File: config.mk
export PLATFORM = ihp-sg13g2
export DESIGN_NAME = pipe_stage_buf
export DESIGN_NICKNAME = d
export VERILOG_FILES = /design/src/rtl/pipe_stage_buf_pkg.sv /design/src/rtl/pipe_stage_buf_hazard_cmp.sv /design/src/rtl/pipe_stage_buf.sv
export SDC_FILE = /design/constraint.sdc
export NUM_CORES = 1
export LEC_CHECK = 0
export ABC_AREA = 1
export BUFFER_PORTS_ARGS = -buffer_cell sg13g2_buf_2
export CAP_MARGIN = 20
export CORE_UTILIZATION = 40
export DETAILED_ROUTE_END_ITERATION = 12
export SLEW_MARGIN = 0
export SYNTH_ARGS = -nofsm -noshare
export SYNTH_HDL_FRONTEND = slang
export SYNTH_SLANG_ARGS = --single-unit
File: constraint.sdc
create_clock -name clk_i -period 2.8 [get_ports clk_i]
set_input_delay 0.56 -clock clk_i [delete_from_list [all_inputs] [get_ports clk_i]]
set_output_delay 0.56 -clock clk_i [all_outputs]
set_load 0.05 [all_outputs]
File: src/rtl/pipe_stage_buf_pkg.sv
// Shared pipeline definitions: register index width and the ID/EX payload layout.
package pipe_stage_buf_pkg;

  localparam int REG_W = 5;
  localparam int RS1_W = 32;
  localparam int RS2_W = 32;
  localparam int IMM_W = 25;
  localparam int OP_W  = 7;

  typedef logic [REG_W-1:0] reg_idx_t;

  typedef struct packed {
    logic [RS1_W-1:0] rs1;
    logic [RS2_W-1:0] rs2;
    logic [IMM_W-1:0] imm;
    logic [OP_W-1:0]  opcode;
  } id_ex_t;

  localparam int ID_EX_W = $bits(id_ex_t);

endpackage

File: src/rtl/pipe_stage_buf_hazard_cmp.sv
// Compares two source indices against every held destination index.
module pipe_hazard_cmp
  import pipe_stage_buf_pkg::*;
#(
  parameter int DEPTH = 2
) (
  input  logic [DEPTH-1:0]       held,
  input  logic [DEPTH*REG_W-1:0] rd,
  input  reg_idx_t               rs1,
  input  reg_idx_t               rs2,
  output logic                   hazard
);

  always_comb begin
    hazard = 1'b0;
    for (int i = 0; i < DEPTH; i++) begin
      if (held[i] &&
          rd[i*REG_W +: REG_W] != '0 &&
          (rd[i*REG_W +: REG_W] == rs1 ||
           rd[i*REG_W +: REG_W] == rs2))
        hazard = 1'b1;
    end
  end

endmodule

File: src/rtl/pipe_stage_buf.sv
// Small FIFO skid buffer between pipeline stages with a
// destination-register hazard check and a starvation counter.
module pipe_stage_buf
  import pipe_stage_buf_pkg::*;
#(
  parameter int DATA_W = ID_EX_W,
  parameter int DEPTH  = 2,
  parameter int CNT_W  = 16
) (
  input  logic                     clk_i,
  input  logic                     rst_i,
  input  logic                     in_valid_i,
  output logic                     in_ready_o,
  input  logic [DATA_W-1:0]        in_data_i,
  input  logic [REG_W-1:0]         in_rd_i,
  input  logic                     flush_i,
  output logic                     out_valid_o,
  input  logic                     out_ready_i,
  output logic [DATA_W-1:0]        out_data_o,
  output logic [REG_W-1:0]         out_rd_o,
  input  logic [REG_W-1:0]         rs1_q_i,
  input  logic [REG_W-1:0]         rs2_q_i,
  output logic                     hazard_o,
  output logic [$clog2(DEPTH):0]   count_o,
  output logic [CNT_W-1:0]         bubble_cnt_o
);

  localparam int PTR_W = $clog2(DEPTH);
  localparam int CW    = PTR_W + 1;

  logic [DATA_W-1:0] data_q [DEPTH];
  reg_idx_t          rd_q   [DEPTH];

  logic [PTR_W-1:0] wr_ptr;
  logic [PTR_W-1:0] rd_ptr;
  logic [CW-1:0]    count;
  logic [CNT_W-1:0] bubble;
  logic             push;
  logic             pop;

  logic [DEPTH-1:0]       held;
  logic [DEPTH*REG_W-1:0] rd_flat;

  assign in_ready_o   = (count != CW'(DEPTH));
  assign out_valid_o  = (count != '0);
  assign push         = in_valid_i & in_ready_o;
  assign pop          = out_valid_o & out_ready_i;
  assign out_data_o   = data_q[rd_ptr];
  assign out_rd_o     = rd_q[rd_ptr];
  assign count_o      = count;
  assign bubble_cnt_o = bubble;

  always_ff @(posedge clk_i or posedge rst_i) begin
    if (rst_i) begin
      wr_ptr <= '0;
      rd_ptr <= '0;
      count  <= '0;
    end else if (flush_i) begin
      wr_ptr <= '0;
      rd_ptr <= '0;
      count  <= '0;
    end else begin
      if (push)
        wr_ptr <= wr_ptr + PTR_W'(1);
      if (pop)
        rd_ptr <= rd_ptr + PTR_W'(1);
      if (push && !pop)
        count <= count + CW'(1);
      else if (!push && pop)
        count <= count - CW'(1);
    end
  end

  // Payload storage needs no reset; validity comes from count and pointers.
  always_ff @(posedge clk_i) begin
    if (push) begin
      data_q[wr_ptr] <= in_data_i;
      rd_q[wr_ptr]   <= in_rd_i;
    end
  end

  always_ff @(posedge clk_i or posedge rst_i) begin
    if (rst_i)
      bubble <= '0;
    else if (out_ready_i && !out_valid_o && bubble != '1)
      bubble <= bubble + CNT_W'(1);
  end

  // Slot g is held when its distance from the read pointer is below count.
  for (genvar g = 0; g < DEPTH; g++) begin : g_held
    logic [PTR_W-1:0] off;
    assign off = PTR_W'(g) - rd_ptr;
    assign held[g] = ({1'b0, off} < count);
    assign rd_flat[g*REG_W +: REG_W] = rd_q[g];
  end

  pipe_hazard_cmp #(
    .DEPTH (DEPTH)
  ) u_hazard (
    .held   (held),
    .rd     (rd_flat),
    .rs1    (rs1_q_i),
    .rs2    (rs2_q_i),
    .hazard (hazard_o)
  );

endmodule
File: ihp-sg13g2_excerpts/config.mk
# From ihp-sg13g2/config.mk (excerpt)
# A value set with ?= is a default, which the design's own settings replace.
export DONT_USE_CELLS += \
sg13g2_lgcp_1 \
sg13g2_sighold \
sg13g2_slgcp_1 \
sg13g2_dfrbp_2
export MIN_ROUTING_LAYER    ?= Metal2
export MAX_ROUTING_LAYER    ?= Metal5
File: ihp-sg13g2_excerpts/tech.lef
# From ihp-sg13g2/lef/sg13g2_tech.lef (excerpt)
LAYER Metal2
  TYPE ROUTING ;
  DIRECTION VERTICAL ;
  PITCH 0.48 ;
  WIDTH 0.20 ;
END Metal2
LAYER Metal3
  TYPE ROUTING ;
  DIRECTION HORIZONTAL ;
  PITCH 0.42 ;
  WIDTH 0.20 ;
END Metal3
LAYER Metal4
  TYPE ROUTING ;
  DIRECTION VERTICAL ;
  PITCH 0.48 ;
  WIDTH 0.20 ;
END Metal4
LAYER Metal5
  TYPE ROUTING ;
  DIRECTION HORIZONTAL ;
  PITCH 0.42 ;
  WIDTH 0.20 ;
END Metal5
# From ihp-sg13g2/lef/sg13g2_stdcell.lef (excerpt)
SITE CoreSite
  CLASS CORE ;
  SIZE 0.48 BY 3.78 ;
END CoreSite
File: ihp-sg13g2_excerpts/setRC.tcl
# From ihp-sg13g2/setRC.tcl (excerpt)
# kohm/um and pF/um, for estimates until the routed wires are extracted.
set_layer_rc -layer Metal2 -resistance 2.53519E-03 -capacitance 1.69121E-04
set_layer_rc -layer Metal3 -resistance 1.54329E-03 -capacitance 1.82832E-04
set_layer_rc -layer Metal4 -resistance 6.31424E-04 -capacitance 1.66454E-04
set_layer_rc -layer Metal5 -resistance 6.84051E-04 -capacitance 8.57431E-05
set_wire_rc -signal -resistance 2.07259E-03 -capacitance 1.73072E-04
set_wire_rc -clock -resistance 2.48603E-03 -capacitance 1.44812E-04
File: ihp-sg13g2_excerpts/cells.lib
/* Parts of the Liberty data used for synthesis and timing (excerpt, values as in the source).
   Cells: for some kinds of gate, the type with the most total area after synthesis (run 1). Some
   cells of the worst setup path after synthesis (run 1) are included. Some of that path's arcs have
   their delay table, with only the index points near the path's slews and loads. Of an arc's
   conditions, only those that set its delay on the path are kept. Everything else is left out. */
/* ihp-sg13g2/lib/sg13g2_stdcell_typ_1p20V_25C.lib */
library (sg13g2_stdcell_typ_1p20V_25C) {
  delay_model : table_lookup;
  capacitive_load_unit (1,pf);
  leakage_power_unit : "1pW";
  time_unit : "1ns";
  voltage_unit : "1V";
  nom_temperature : 25;
  nom_voltage : 1.2;
  operating_conditions (sg13g2_stdcell_typ_1p20V_25C) {
    process : 1;
    temperature : 25;
    voltage : 1.2;
  }
  lu_table_template (TIMING_DELAY_7x7ds1) {
    variable_1 : input_net_transition;
    variable_2 : total_output_net_capacitance;
  }
  cell (sg13g2_a21oi_1) {
    area : 9.072;
    cell_leakage_power : 114.477;
    pin (Y) {
      direction : "output";
      function : "!((A1*A2)+B1)";
      max_capacitance : 0.3;
    }
    pin (A1) {
      direction : "input";
      capacitance : 0.00301392;
      rise_capacitance : 0.00298592;
      fall_capacitance : 0.00304192;
    }
    pin (A2) {
      direction : "input";
      capacitance : 0.00304949;
      rise_capacitance : 0.00309582;
      fall_capacitance : 0.00300316;
    }
    pin (B1) {
      direction : "input";
      capacitance : 0.00287829;
      rise_capacitance : 0.0029488;
      fall_capacitance : 0.00280779;
    }
  }
  cell (sg13g2_a221oi_1) {
    area : 14.5152;
    pin (Y) {
      direction : "output";
      function : "!((A1*A2)+(B1*B2)+C1)";
      max_capacitance : 0.3;
      timing () {
        related_pin : "C1";
        timing_sense : negative_unate;
        timing_type : combinational;
        when : "(!A1 * !A2 * B1 * !B2)";
        cell_rise (TIMING_DELAY_7x7ds1) {
          index_1 ("0.0186, 0.0966");
          index_2 ("0.001, 0.0234");
          values ( \
            "0.0608354, 0.227885", \
            "0.0892334, 0.26018" \
          );
        }
      }
    }
    pin (A1) {
      direction : "input";
      capacitance : 0.00296655;
      rise_capacitance : 0.00294125;
      fall_capacitance : 0.00299185;
    }
    pin (A2) {
      direction : "input";
      capacitance : 0.00300247;
      rise_capacitance : 0.00305076;
      fall_capacitance : 0.00295419;
    }
    pin (B1) {
      direction : "input";
      capacitance : 0.00292453;
      rise_capacitance : 0.00291621;
      fall_capacitance : 0.00293285;
    }
    pin (B2) {
      direction : "input";
      capacitance : 0.00302059;
      rise_capacitance : 0.00308525;
      fall_capacitance : 0.00295594;
    }
    pin (C1) {
      direction : "input";
      capacitance : 0.0028559;
      rise_capacitance : 0.00293337;
      fall_capacitance : 0.00277843;
    }
  }
  cell (sg13g2_dfrbpq_1) {
    area : 48.9888;
    cell_leakage_power : 510.516;
    pin (Q) {
      direction : "output";
      function : "IQ";
      max_capacitance : 0.3;
    }
    pin (CLK) {
      direction : "input";
      capacitance : 0.00276968;
      rise_capacitance : 0.00296935;
      fall_capacitance : 0.00253673;
    }
    pin (D) {
      direction : "input";
      capacitance : 0.00141962;
      rise_capacitance : 0.00140953;
      fall_capacitance : 0.00142972;
    }
    pin (RESET_B) {
      direction : "input";
      capacitance : 0.00508666;
      rise_capacitance : 0.00509659;
      fall_capacitance : 0.00507838;
    }
    ff (IQ,IQN) {
      clear : "RESET_B'";
      clocked_on : "CLK";
      next_state : "D";
    }
  }
  cell (sg13g2_mux2_1) {
    area : 18.144;
    cell_leakage_power : 246.339;
    pin (X) {
      direction : "output";
      function : "(!S*A0)+(S*A1)";
      max_capacitance : 0.3;
    }
    pin (A0) {
      direction : "input";
      capacitance : 0.00278055;
      rise_capacitance : 0.00282301;
      fall_capacitance : 0.00273808;
    }
    pin (A1) {
      direction : "input";
      capacitance : 0.00288461;
      rise_capacitance : 0.0029269;
      fall_capacitance : 0.00284232;
    }
    pin (S) {
      direction : "input";
      capacitance : 0.00505031;
      rise_capacitance : 0.00509659;
      fall_capacitance : 0.00500403;
    }
  }
  cell (sg13g2_nand2_1) {
    area : 7.2576;
    pin (Y) {
      direction : "output";
      function : "!(A*B)";
      max_capacitance : 0.3;
      timing () {
        related_pin : "A";
        timing_sense : negative_unate;
        timing_type : combinational;
        cell_rise (TIMING_DELAY_7x7ds1) {
          index_1 ("0.0966, 0.174");
          index_2 ("0.039, 0.0648");
          values ( \
            "0.174291, 0.246105", \
            "0.213434, 0.287968" \
          );
        }
      }
    }
    pin (A) {
      direction : "input";
      capacitance : 0.00288593;
      rise_capacitance : 0.00292764;
      fall_capacitance : 0.00284422;
    }
    pin (B) {
      direction : "input";
      capacitance : 0.00297812;
      rise_capacitance : 0.00309603;
      fall_capacitance : 0.0028602;
    }
  }
  cell (sg13g2_nand4_1) {
    area : 10.8864;
    pin (Y) {
      direction : "output";
      function : "!(A*B*C*D)";
      max_capacitance : 0.3;
      timing () {
        related_pin : "A";
        timing_sense : negative_unate;
        timing_type : combinational;
        cell_fall (TIMING_DELAY_7x7ds1) {
          index_1 ("0.0186, 0.0966, 0.174");
          index_2 ("0.001, 0.0234");
          values ( \
            "0.0571422, 0.23621", \
            "0.0832838, 0.269501", \
            "0.101703, 0.302745" \
          );
        }
      }
    }
    pin (A) {
      direction : "input";
      capacitance : 0.00287103;
      rise_capacitance : 0.00290247;
      fall_capacitance : 0.00283958;
    }
    pin (B) {
      direction : "input";
      capacitance : 0.00301034;
      rise_capacitance : 0.00310698;
      fall_capacitance : 0.00291369;
    }
    pin (C) {
      direction : "input";
      capacitance : 0.00302907;
      rise_capacitance : 0.00313842;
      fall_capacitance : 0.00291972;
    }
    pin (D) {
      direction : "input";
      capacitance : 0.00299934;
      rise_capacitance : 0.00312127;
      fall_capacitance : 0.00287742;
    }
  }
  cell (sg13g2_o21ai_1) {
    area : 9.072;
    cell_leakage_power : 126.64;
    pin (Y) {
      direction : "output";
      function : "!((A1+A2)*B1)";
      max_capacitance : 0.3;
      timing () {
        related_pin : "B1";
        timing_sense : negative_unate;
        timing_type : combinational;
        when : "(!A1 * A2)";
        cell_rise (TIMING_DELAY_7x7ds1) {
          index_1 ("0.0186, 0.0966");
          index_2 ("0.001, 0.0234");
          values ( \
            "0.0262113, 0.103863", \
            "0.049992, 0.147256" \
          );
        }
      }
    }
    pin (A1) {
      direction : "input";
      capacitance : 0.00337155;
      rise_capacitance : 0.00346418;
      fall_capacitance : 0.00327892;
    }
    pin (A2) {
      direction : "input";
      capacitance : 0.0033406;
      rise_capacitance : 0.00352754;
      fall_capacitance : 0.00315366;
    }
    pin (B1) {
      direction : "input";
      capacitance : 0.00320963;
      rise_capacitance : 0.00329962;
      fall_capacitance : 0.00311964;
    }
  }
  cell (sg13g2_xor2_1) {
    area : 14.5152;
    pin (X) {
      direction : "output";
      function : "(A^B)";
      max_capacitance : 0.3;
      timing () {
        related_pin : "B";
        timing_sense : positive_unate;
        timing_type : combinational;
        when : "!A";
        cell_fall (TIMING_DELAY_7x7ds1) {
          index_1 ("0.0186, 0.0966");
          index_2 ("0.001, 0.0234, 0.039");
          values ( \
            "0.0809645, 0.141876, 0.177067", \
            "0.112178, 0.174534, 0.210026" \
          );
        }
      }
    }
    pin (A) {
      direction : "input";
      capacitance : 0.00574527;
      rise_capacitance : 0.00581365;
      fall_capacitance : 0.00567688;
    }
    pin (B) {
      direction : "input";
      capacitance : 0.00513561;
      rise_capacitance : 0.00521677;
      fall_capacitance : 0.00505445;
    }
  }
}
* Use of the excerpt's cells after synthesis (run 1)
Instances and area:
- dfrbpq_1 | number 222, area 10875.5 sq um
- mux2_1 | number 97, area 1760.0 sq um
- o21ai_1 | number 123, area 1115.9 sq um
- a21oi_1 | number 106, area 961.6 sq um
- nand2_1 | number 130, area 943.5 sq um
- xor2_1 | number 6, area 87.1 sq um
- nand4_1 | number 7, area 76.2 sq um
- a221oi_1 | number 2, area 29.0 sq um
- other types (16) | number 346, area 2554.6 sq um
- total | number 1039, area 18403.4 sq um

* Worst setup path after synthesis (run 1), arc by arc
No wires, ideal clock.
Start of the path: path kind input-to-output, input arrival 0.5600 ns
Arc by arc:
- xor2_1 | arc B->X, transitions fall->fall, input transition 0.0000 ns, fanout 1, output load 0.0028 pF, arc delay 0.0783 ns, arrival at the output 0.6383 ns
- a221oi_1 | arc C1->Y, transitions fall->rise, input transition 0.0453 ns, fanout 1, output load 0.0029 pF, arc delay 0.0848 ns, arrival at the output 0.7232 ns
- nand4_1 | arc A->Y, transitions rise->fall, input transition 0.1070 ns, fanout 1, output load 0.0031 pF, arc delay 0.1036 ns, arrival at the output 0.8268 ns
- o21ai_1 | arc B1->Y, transitions fall->rise, input transition 0.0854 ns, fanout 1, output load 0.0029 pF, arc delay 0.0546 ns, arrival at the output 0.8814 ns
- nand4_1 | arc A->Y, transitions rise->fall, input transition 0.0741 ns, fanout 1, output load 0.0028 pF, arc delay 0.0909 ns, arrival at the output 0.9723 ns
- nand2_1 | arc A->Y, transitions fall->rise, input transition 0.0981 ns, fanout 1, output load 0.0500 pF, arc delay 0.2057 ns, arrival at the output 1.1780 ns
At the end point: arrival 1.1780 ns, data required time 2.2400 ns, path slack 1.0620 ns

==> results of run 1 <==
## layer usage
layer   vias to the layer above  GRT usage, %
Metal1                     4363             -
Metal2                     3513          18.0
Metal3                       52          12.2
Metal4                        0             0
Metal5                        -             0
## worst max-delay path, delay by kind of cell (launching register included)
kind / cells / cell delay (ns)
buffers and inverters: 4 / 0.72
flip-flops: 1 / 0.26
multiplexers: 1 / 0.22
## final cells by class
type | instances | area, µm²
clock buffer | 33 | 1390
clock inverter | 1 | 7.26
fill | 2555 | 21700
inverter | 125 | 682
multi-input combinational | 629 | 6360
sequential | 222 | 10900
tie | 202 | 1470
timing repair buffer | 333 | 2890
## synth_stat cells, drive strengths merged
library cell,n
nand4,7
dfrbpq,222
a221oi,2
o21ai,123
nor2,113
nand3,6
inv,125
a21oi,106
nor3,7
mux2,97
nand3b,1
buf,62
nand2,133
and2,2
a22oi,2
xor2,6
xnor2,22
nand2b,2
tiehi,1
## power breakdown
group          internal (W)  total (W)  switching, W
logic               0.00151    0.00433       0.00282
clock network       0.00158    0.00245      0.000876
registers           0.00615    0.00664      0.000498
total               0.00923     0.0134       0.00420
## sequential cells by signal, indices dropped and copies added, names as in the netlist
signal and count:
count_o 2, data_q 192, wr_ptr 1, rd_ptr 1
rd_q 10, bubble_cnt_o 16
## cell families (layout without fill, tap and decap cells)
family	after synthesis	count (layout)	share of synthesized area, %
AND/OR/NAND/NOR	271	271	11.2
multiplexers	97	97	9.56
flip-flops	222	222	59.1
other	1	202	0.0394
XOR/XNOR	28	28	2.21
AO/OA/AOI/OAI	233	233	11.6
buffers and inverters	187	492	6.33
## placed cells by master (no fill, tap or decap)
master / n
buf_2: 243
dfrbpq_1: 222
tiehi: 202
nand2_1: 130
inv_1: 124
o21ai_1: 123
nor2_1: 111
a21oi_1: 106
mux2_1: 97
buf_1: 87
buf_16: 28
xnor2_1: 22
nand4_1: 7
nand3_1: 6
xor2_1: 6
buf_8: 6
nor3_1: 5
nand2_2: 3
inv_2: 2
nor3_2: 2
nor2_2: 2
and2_1: 2
nand2b_1: 2
a221oi_1: 2
a22oi_1: 2
buf_4: 2
nand3b_1: 1
## how the worst max path moves through the flow
stage                                     start                     endpoint  cells past startpoint
CTS                          rd_ptr$_DFFE_PP0P_               out_data_o[74]                      5
detailed placement                   rs2_q_i[3]                     hazard_o                      8
global placement                     rs2_q_i[2]                     hazard_o                      8
floorplan                            rs2_q_i[2]                     hazard_o                      6
global route        bubble_cnt_o[0]$_DFFE_PP0P_  bubble_cnt_o[9]$_DFFE_PP0P_                     12
finish                       rd_ptr$_DFFE_PP0P_               out_data_o[74]                      5
## stage by stage
| step | total power [W] | hold slack [ns] | utilization (%) | std cells | instance area (µm²) |
|---|---|---|---|---|---|
| finish | 0.0134 | 0.287 | 52.2 | 1545 | 23700 |
| floorplan | 0.00968 | 0.268 | - | 1240 | 19900 |
| global route | 0.0141 | 0.301 | 52.2 | 1545 | 23700 |
| CTS | 0.0135 | 0.289 | 52.2 | 1545 | 23700 |
| detailed placement | 0.0110 | 0.281 | 49.1 | 1511 | 22300 |
| global placement | 0.0110 | 0.277 | 49.1 | 1511 | 22300 |
==> qor.csv, run 1 <==
metric,value,unit
status,"complete, no violations",
reg2reg end,bubble_cnt_o[9]$_DFFE_PP0P_,
H-Tree Depth,2,
CP required,2.24,ns
deepest clock path buffer count,3,
Slew Limit Fails,0,
post-CTS sizing,0,
pre-CTS WS,0.816,ns
"CTS clk-pin slew, worst paths",0.03,ns
CP Launch Type,flip-flop,
CP max-delay cell,dfrbpq_1,
worst r2r path cells,12,
Core ar.,45300,µm²
initial antenna violation count,0,
TritonCTS clock tree,built,
max_cap viols,0,
Initial Util,40.6,%
max-fanout violation count,0,
Metal4 WL,523,µm
share of cells above drive strength 1,18.6,%
Max Fclk,485,MHz
syn_area_per_cell,17.7,µm²
Metal2 WL,18900,µm
vias in the first global route,8563,
RSZ-0062 raised after global routing,no,
post-synthesis cell type count,24,
Post-CTS Repair Setup Buffers,0,
Crit. End Element,output port,
Final ANT Viol Nets,0,
"Hold Violations, Final",0,
Peak supply drop,0.00517,V
Routed wire per std cell,23.0,µm
I/O Buffers,237,
post-route setup TNS,0,ns
final setup margin,0.738,ns
# rows,56,
Final Routed Wirelength,35500,µm
post-DP HPWL,28600,µm
# Taps,0,
Tmin final,2.06,ns
vias,7928,
clock root cell,buf_8,
diode count,0,
largest net degree at the start of global routing,9,
first-pass GRT wire length,55200,µm
"Hold-fix buffers, CTS",0,
"Largest stage delay, worst path",0.26,ns
"flops & latches, synth",222,
Syn Inst Count,1039,
Synth area leaders,"dfrbpq_1, mux2_1, o21ai_1",
gpl congestion,0.537,
GRT Residual Overflow,0,
area grow syn2layout,28.6,%
Hold Path Stages,2,
Ports,238,
clock latency on the worst-skew pair,0.30,ns
sequential-to-total area share from yosys stat,59.1,%
worst path cell trace,buf_4 > buf_1 > buf_1 > mux2_1 > buf_2,
Worst EP arrival,1.50,ns
reg2reg setup slack,0.79,ns
"Top cell by count, worst path",buf_1,
Setup Viol. Count Final,0,
Metal3 wire length,16100,µm
Worst Tran Pin Value,0.396,ns
Highest Signal Layer,Metal4,
share of the synthesized area in the top cell type,59.1,%
Setup CP Type,flip-flop to output port,
mapped cell area,18400,µm²
clock sink count,222,
number of synthesis warnings,1,
Num CTS Buffers,33,
PD cells,568,nW/µm²
CP max FO,8,
slew margin rel.,84.2,%
DR iter-0 viols,284,
worst hold path type,flip-flop to flip-flop,
Reg-to-Reg Start,bubble_cnt_o[1]$_DFFE_PP0P_,
final period utilization,73.6,%
NumNets Final,1662,
largest area contributor in the netlist,dfrbpq_1,
# DRC,0,
Via-to-Cell Ratio,5.13,
Hold EP,data_q[0][39]$_DFFE_PP_,
Die Y,249,µm
Leak Pwr,1490,nW
die width,249,µm
Clock Skew,0.00847,ns
Worst Hold Launch,data_q[0][39]$_DFFE_PP_,
DIE AREA,62200,µm²
DRT Pass-1 Iters,4,
Total GRT Usage,7.43,%
Note: power is estimated with default switching activity, not from simulation.
==> inputs of run 2 (changes only) <==
--- a/config.mk
+++ b/config.mk
@@ -10,6 +10,7 @@
 export CAP_MARGIN = 20
 export CORE_UTILIZATION = 40
 export DETAILED_ROUTE_END_ITERATION = 12
+export PLACE_DENSITY = 0.65
 export SLEW_MARGIN = 0
 export SYNTH_ARGS = -nofsm -noshare
 export SYNTH_HDL_FRONTEND = slang
==> constraint.sdc (replaced) <==
create_clock -name clk_i -period 1.75 [get_ports clk_i]
set_input_delay 0.35 -clock clk_i [delete_from_list [all_inputs] [get_ports clk_i]]
set_output_delay 0.35 -clock clk_i [all_outputs]
set_load 0.05 [all_outputs]
==> run 2 against run 1 <==
- clock-buffer cell count stayed put
- sequential share of layout area is 0.51 points lower
- wire length is 0.29% higher
- largest power group unchanged
- sequential power is 60% higher
- clock skew is 0.00062 ns higher
- die area stayed put
- utilization is 0.62 points higher
- clock power is 60% higher
- combinational power is 63% higher
- global-route usage hardly changed
- sequential cell count stayed put
- critical path depth is 2 higher
==> qor.csv, run 2 (synthesis gave the netlist of run 1 again) <==
metric,value,unit,change
status,"complete, no violations",,unchanged
post-route setup TNS,0,ns,unchanged
Core ar.,45300,µm²,unchanged
Routed wire per std cell,22.8,µm,was 23.0 µm
Multi-input gate area,6360,µm²,about the same
"Top cell by count, worst path",nand4_1,,was buf_1
PD cells,903,nW/µm²,was 568 nW/µm²
clock power share,18.2,%,was 18.3%
I/O Buffers,237,,unchanged
Worst EP arrival,1.29,ns,was 1.50 ns
Clock Skew,0.00909,ns,was 0.00847 ns
Total GRT Usage,7.42,%,was 7.43%
CP max-delay cell,dfrbpq_2,,was dfrbpq_1
max_cap viols,0,,unchanged
DR iter-0 viols,294,,was 284
Setup Viol. Count Final,0,,unchanged
vias,7966,,was 7928
vias in the first global route,8470,,was 8563
Crit. End Element,output port,,unchanged
sequential power share,49.2,%,was 49.5%
H-Tree Depth,2,,unchanged
post-DP HPWL,28500,µm,was 28600 µm
most common library cell in the layout ignoring fill and taps,buf_2,,unchanged
Initial Util,40.6,%,unchanged
clock root cell,buf_8,,unchanged
Net Sw Frac,31.2,%,was 31.3%
Max Fclk,610,MHz,
# Taps,0,,unchanged
fin util,52.8,%,was 52.2%
WP buf/inv,1,,was 4
clock latency on the worst-skew pair,0.30,ns,about the same
Peak supply drop,0.0106,V,was 0.00517 V
worst path cell trace,xor2_1 > a221oi_1 > nand4_1 > o21ai_1 > nand4_1 > nand2_2 > buf_8,,was buf_4 > buf_1 > buf_1 > mux2_1 > buf_2
Final Routed Wirelength,35600,µm,was 35500 µm
"CTS clk-pin slew, worst paths",0.03,ns,about the same
CP required,1.40,ns,was 2.24 ns
DIE AREA,62200,µm²,unchanged
P_sw,0.00674,W,was 0.00420 W
clock sink count,222,,unchanged
Leak Pwr,1470,nW,was 1490 nW
CP max FO,5,,was 8
gpl congestion,0.545,,was 0.537
"commonest cells after routing, fill and taps aside","buf_2, dfrbpq_1, tiehi",,unchanged
GRT Residual Overflow,0,,unchanged
deepest clock path buffer count,3,,unchanged
Final ANT Viol Nets,0,,unchanged
Power Internal,0.0149,W,was 0.00923 W
DRT Pass-1 Iters,4,,unchanged
worst hold path type,input port to flip-flop,,was flip-flop to flip-flop
max-fanout violation count,0,,unchanged
Num CTS Buffers,33,,unchanged
Worst Tran Pin Value,0.211,ns,was 0.396 ns
slew margin rel.,91.6,%,was 84.2%
final period utilization,93.7,%,
# rows,56,,unchanged
largest net degree at the start of global routing,9,,unchanged
Via-to-Cell Ratio,5.10,,was 5.13
Largest register FFs,192,,unchanged
number of fill cells,2560,,was 2555
Die Y,249,µm,unchanged
area grow syn2layout,30.1,%,was 28.6%
initial antenna violation count,0,,unchanged
share of cells above drive strength 1,19.9,%,was 18.6%
diode count,0,,unchanged
RSZ-0062 raised after global routing,yes,,was no
worst r2r path cells,11,,was 12
Ports,238,,unchanged
first-pass GRT wire length,55100,µm,was 55200 µm
Slew Limit Fails,0,,unchanged
Tmin final,1.64,ns,
Setup CP Type,flip-flop to output port,,unchanged
NumNets Final,1679,,was 1662
"Most flops, register",data_q,,unchanged
Crit path max-delay family,simple AND/OR/NAND/NOR gates,,was buffers and inverters
"Hold Violations, Final",0,,unchanged
TritonCTS clock tree,built,,unchanged
die width,249,µm,unchanged
FF+latch area,10900,µm²,about the same
# DRC,0,,unchanged
Hold Path Stages,2,,unchanged
WP depth,7,,was 5
Comb pwr share,32.6,%,was 32.2%
"Largest stage delay, worst path",0.22,ns,was 0.26 ns
CP Launch Type,flip-flop,,unchanged
[run 2: cell count changes in the layout (fill, tap and decap cells not counted), sizes merged]
| cell | before | now |
|---|---|---|
| buf | 366 | 383 |
[run 2: per-stage QoR]
step           instance area [µm²]  total power [W]  hold WS (ns)  setup slack (ns)  instances
6_report                     23900           0.0216         0.204             0.110       1562
5_1_grt                      23900           0.0227         0.179           -0.0346       1562
4_1_cts                      23900           0.0218         0.185           0.00152       1561
3_5_place_dp                 22500           0.0178         0.281             0.117       1527
3_3_place_gp                 22500           0.0177         0.276             0.183       1526
2_1_floorplan                19900           0.0155         0.268            0.0796       1240
[run 2: final timing paths]
check / from / to / slack (ns)
hold reg to reg: data_q[0][2]$_DFFE_PP_ / data_q[0][2]$_DFFE_PP_ / 0.29
hold / removal: flush_i / wr_ptr$_DFFE_PP0P_ / 0.20
setup reg to reg: bubble_cnt_o[0]$_DFFE_PP0P_ / bubble_cnt_o[4]$_DFFE_PP0P_ / 0.16
max in group asynchronous: rst_i / wr_ptr$_DFFE_PP0P_ / 1.07
min in group asynchronous: rst_i / bubble_cnt_o[1]$_DFFE_PP0P_ / 0.40
setup / recovery: rd_q[1][2]$_DFFE_PP_ / hazard_o / 0.11
[run 2: repair_timing]
item / 4_1_cts / 5_1_grt
endpoints found under the hold margin: 0 / 0
pin swaps: 1 / 4
setup buffers: 0 / 1
resized for setup: 2 / 9
endpoints found under the setup margin: 1 / 51
hold buffers: 0 / 0
[run 2: power groups by stage]
stage          Clock, W  Combinational [W]  Sequential (W)
6_report        0.00393            0.00705          0.0106
5_1_grt         0.00420            0.00763          0.0108
4_1_cts         0.00401            0.00714          0.0106
3_5_place_dp          0            0.00709          0.0107
3_3_place_gp          0            0.00702          0.0106
2_1_floorplan         0            0.00498          0.0105
[run 2: metal layers]
layer,wire length [µm],share of wire (%),track usage (%)
Metal3,16000,45,12.2
Metal2,19200,54,18.1
Metal4,413,1.2,0
Metal5,0,0,0
[run 2: cell type report]
type | instances | area share (%)
Sequential cell | 222 | 45.5
Clock buffer | 33 | 5.80
Tie cell | 202 | 6.12
Clock inverter | 1 | 0.0303
Multi-Input combinational cell | 629 | 26.6
Inverter | 125 | 2.86
Timing Repair Buffer | 350 | 13.2
[run 2: worst register-to-register path, stage delays in order, from the launching register on]
cell      delay [ns]
dfrbpq_1        0.23
nand2_2         0.10
nor3_2          0.13
nand4_1         0.18
nor3_2          0.14
nand3_1         0.15
nor2_2          0.10
nand3_1         0.11
nand2_2         0.09
buf_2           0.14
nand2_1         0.06
o21ai_1         0.04
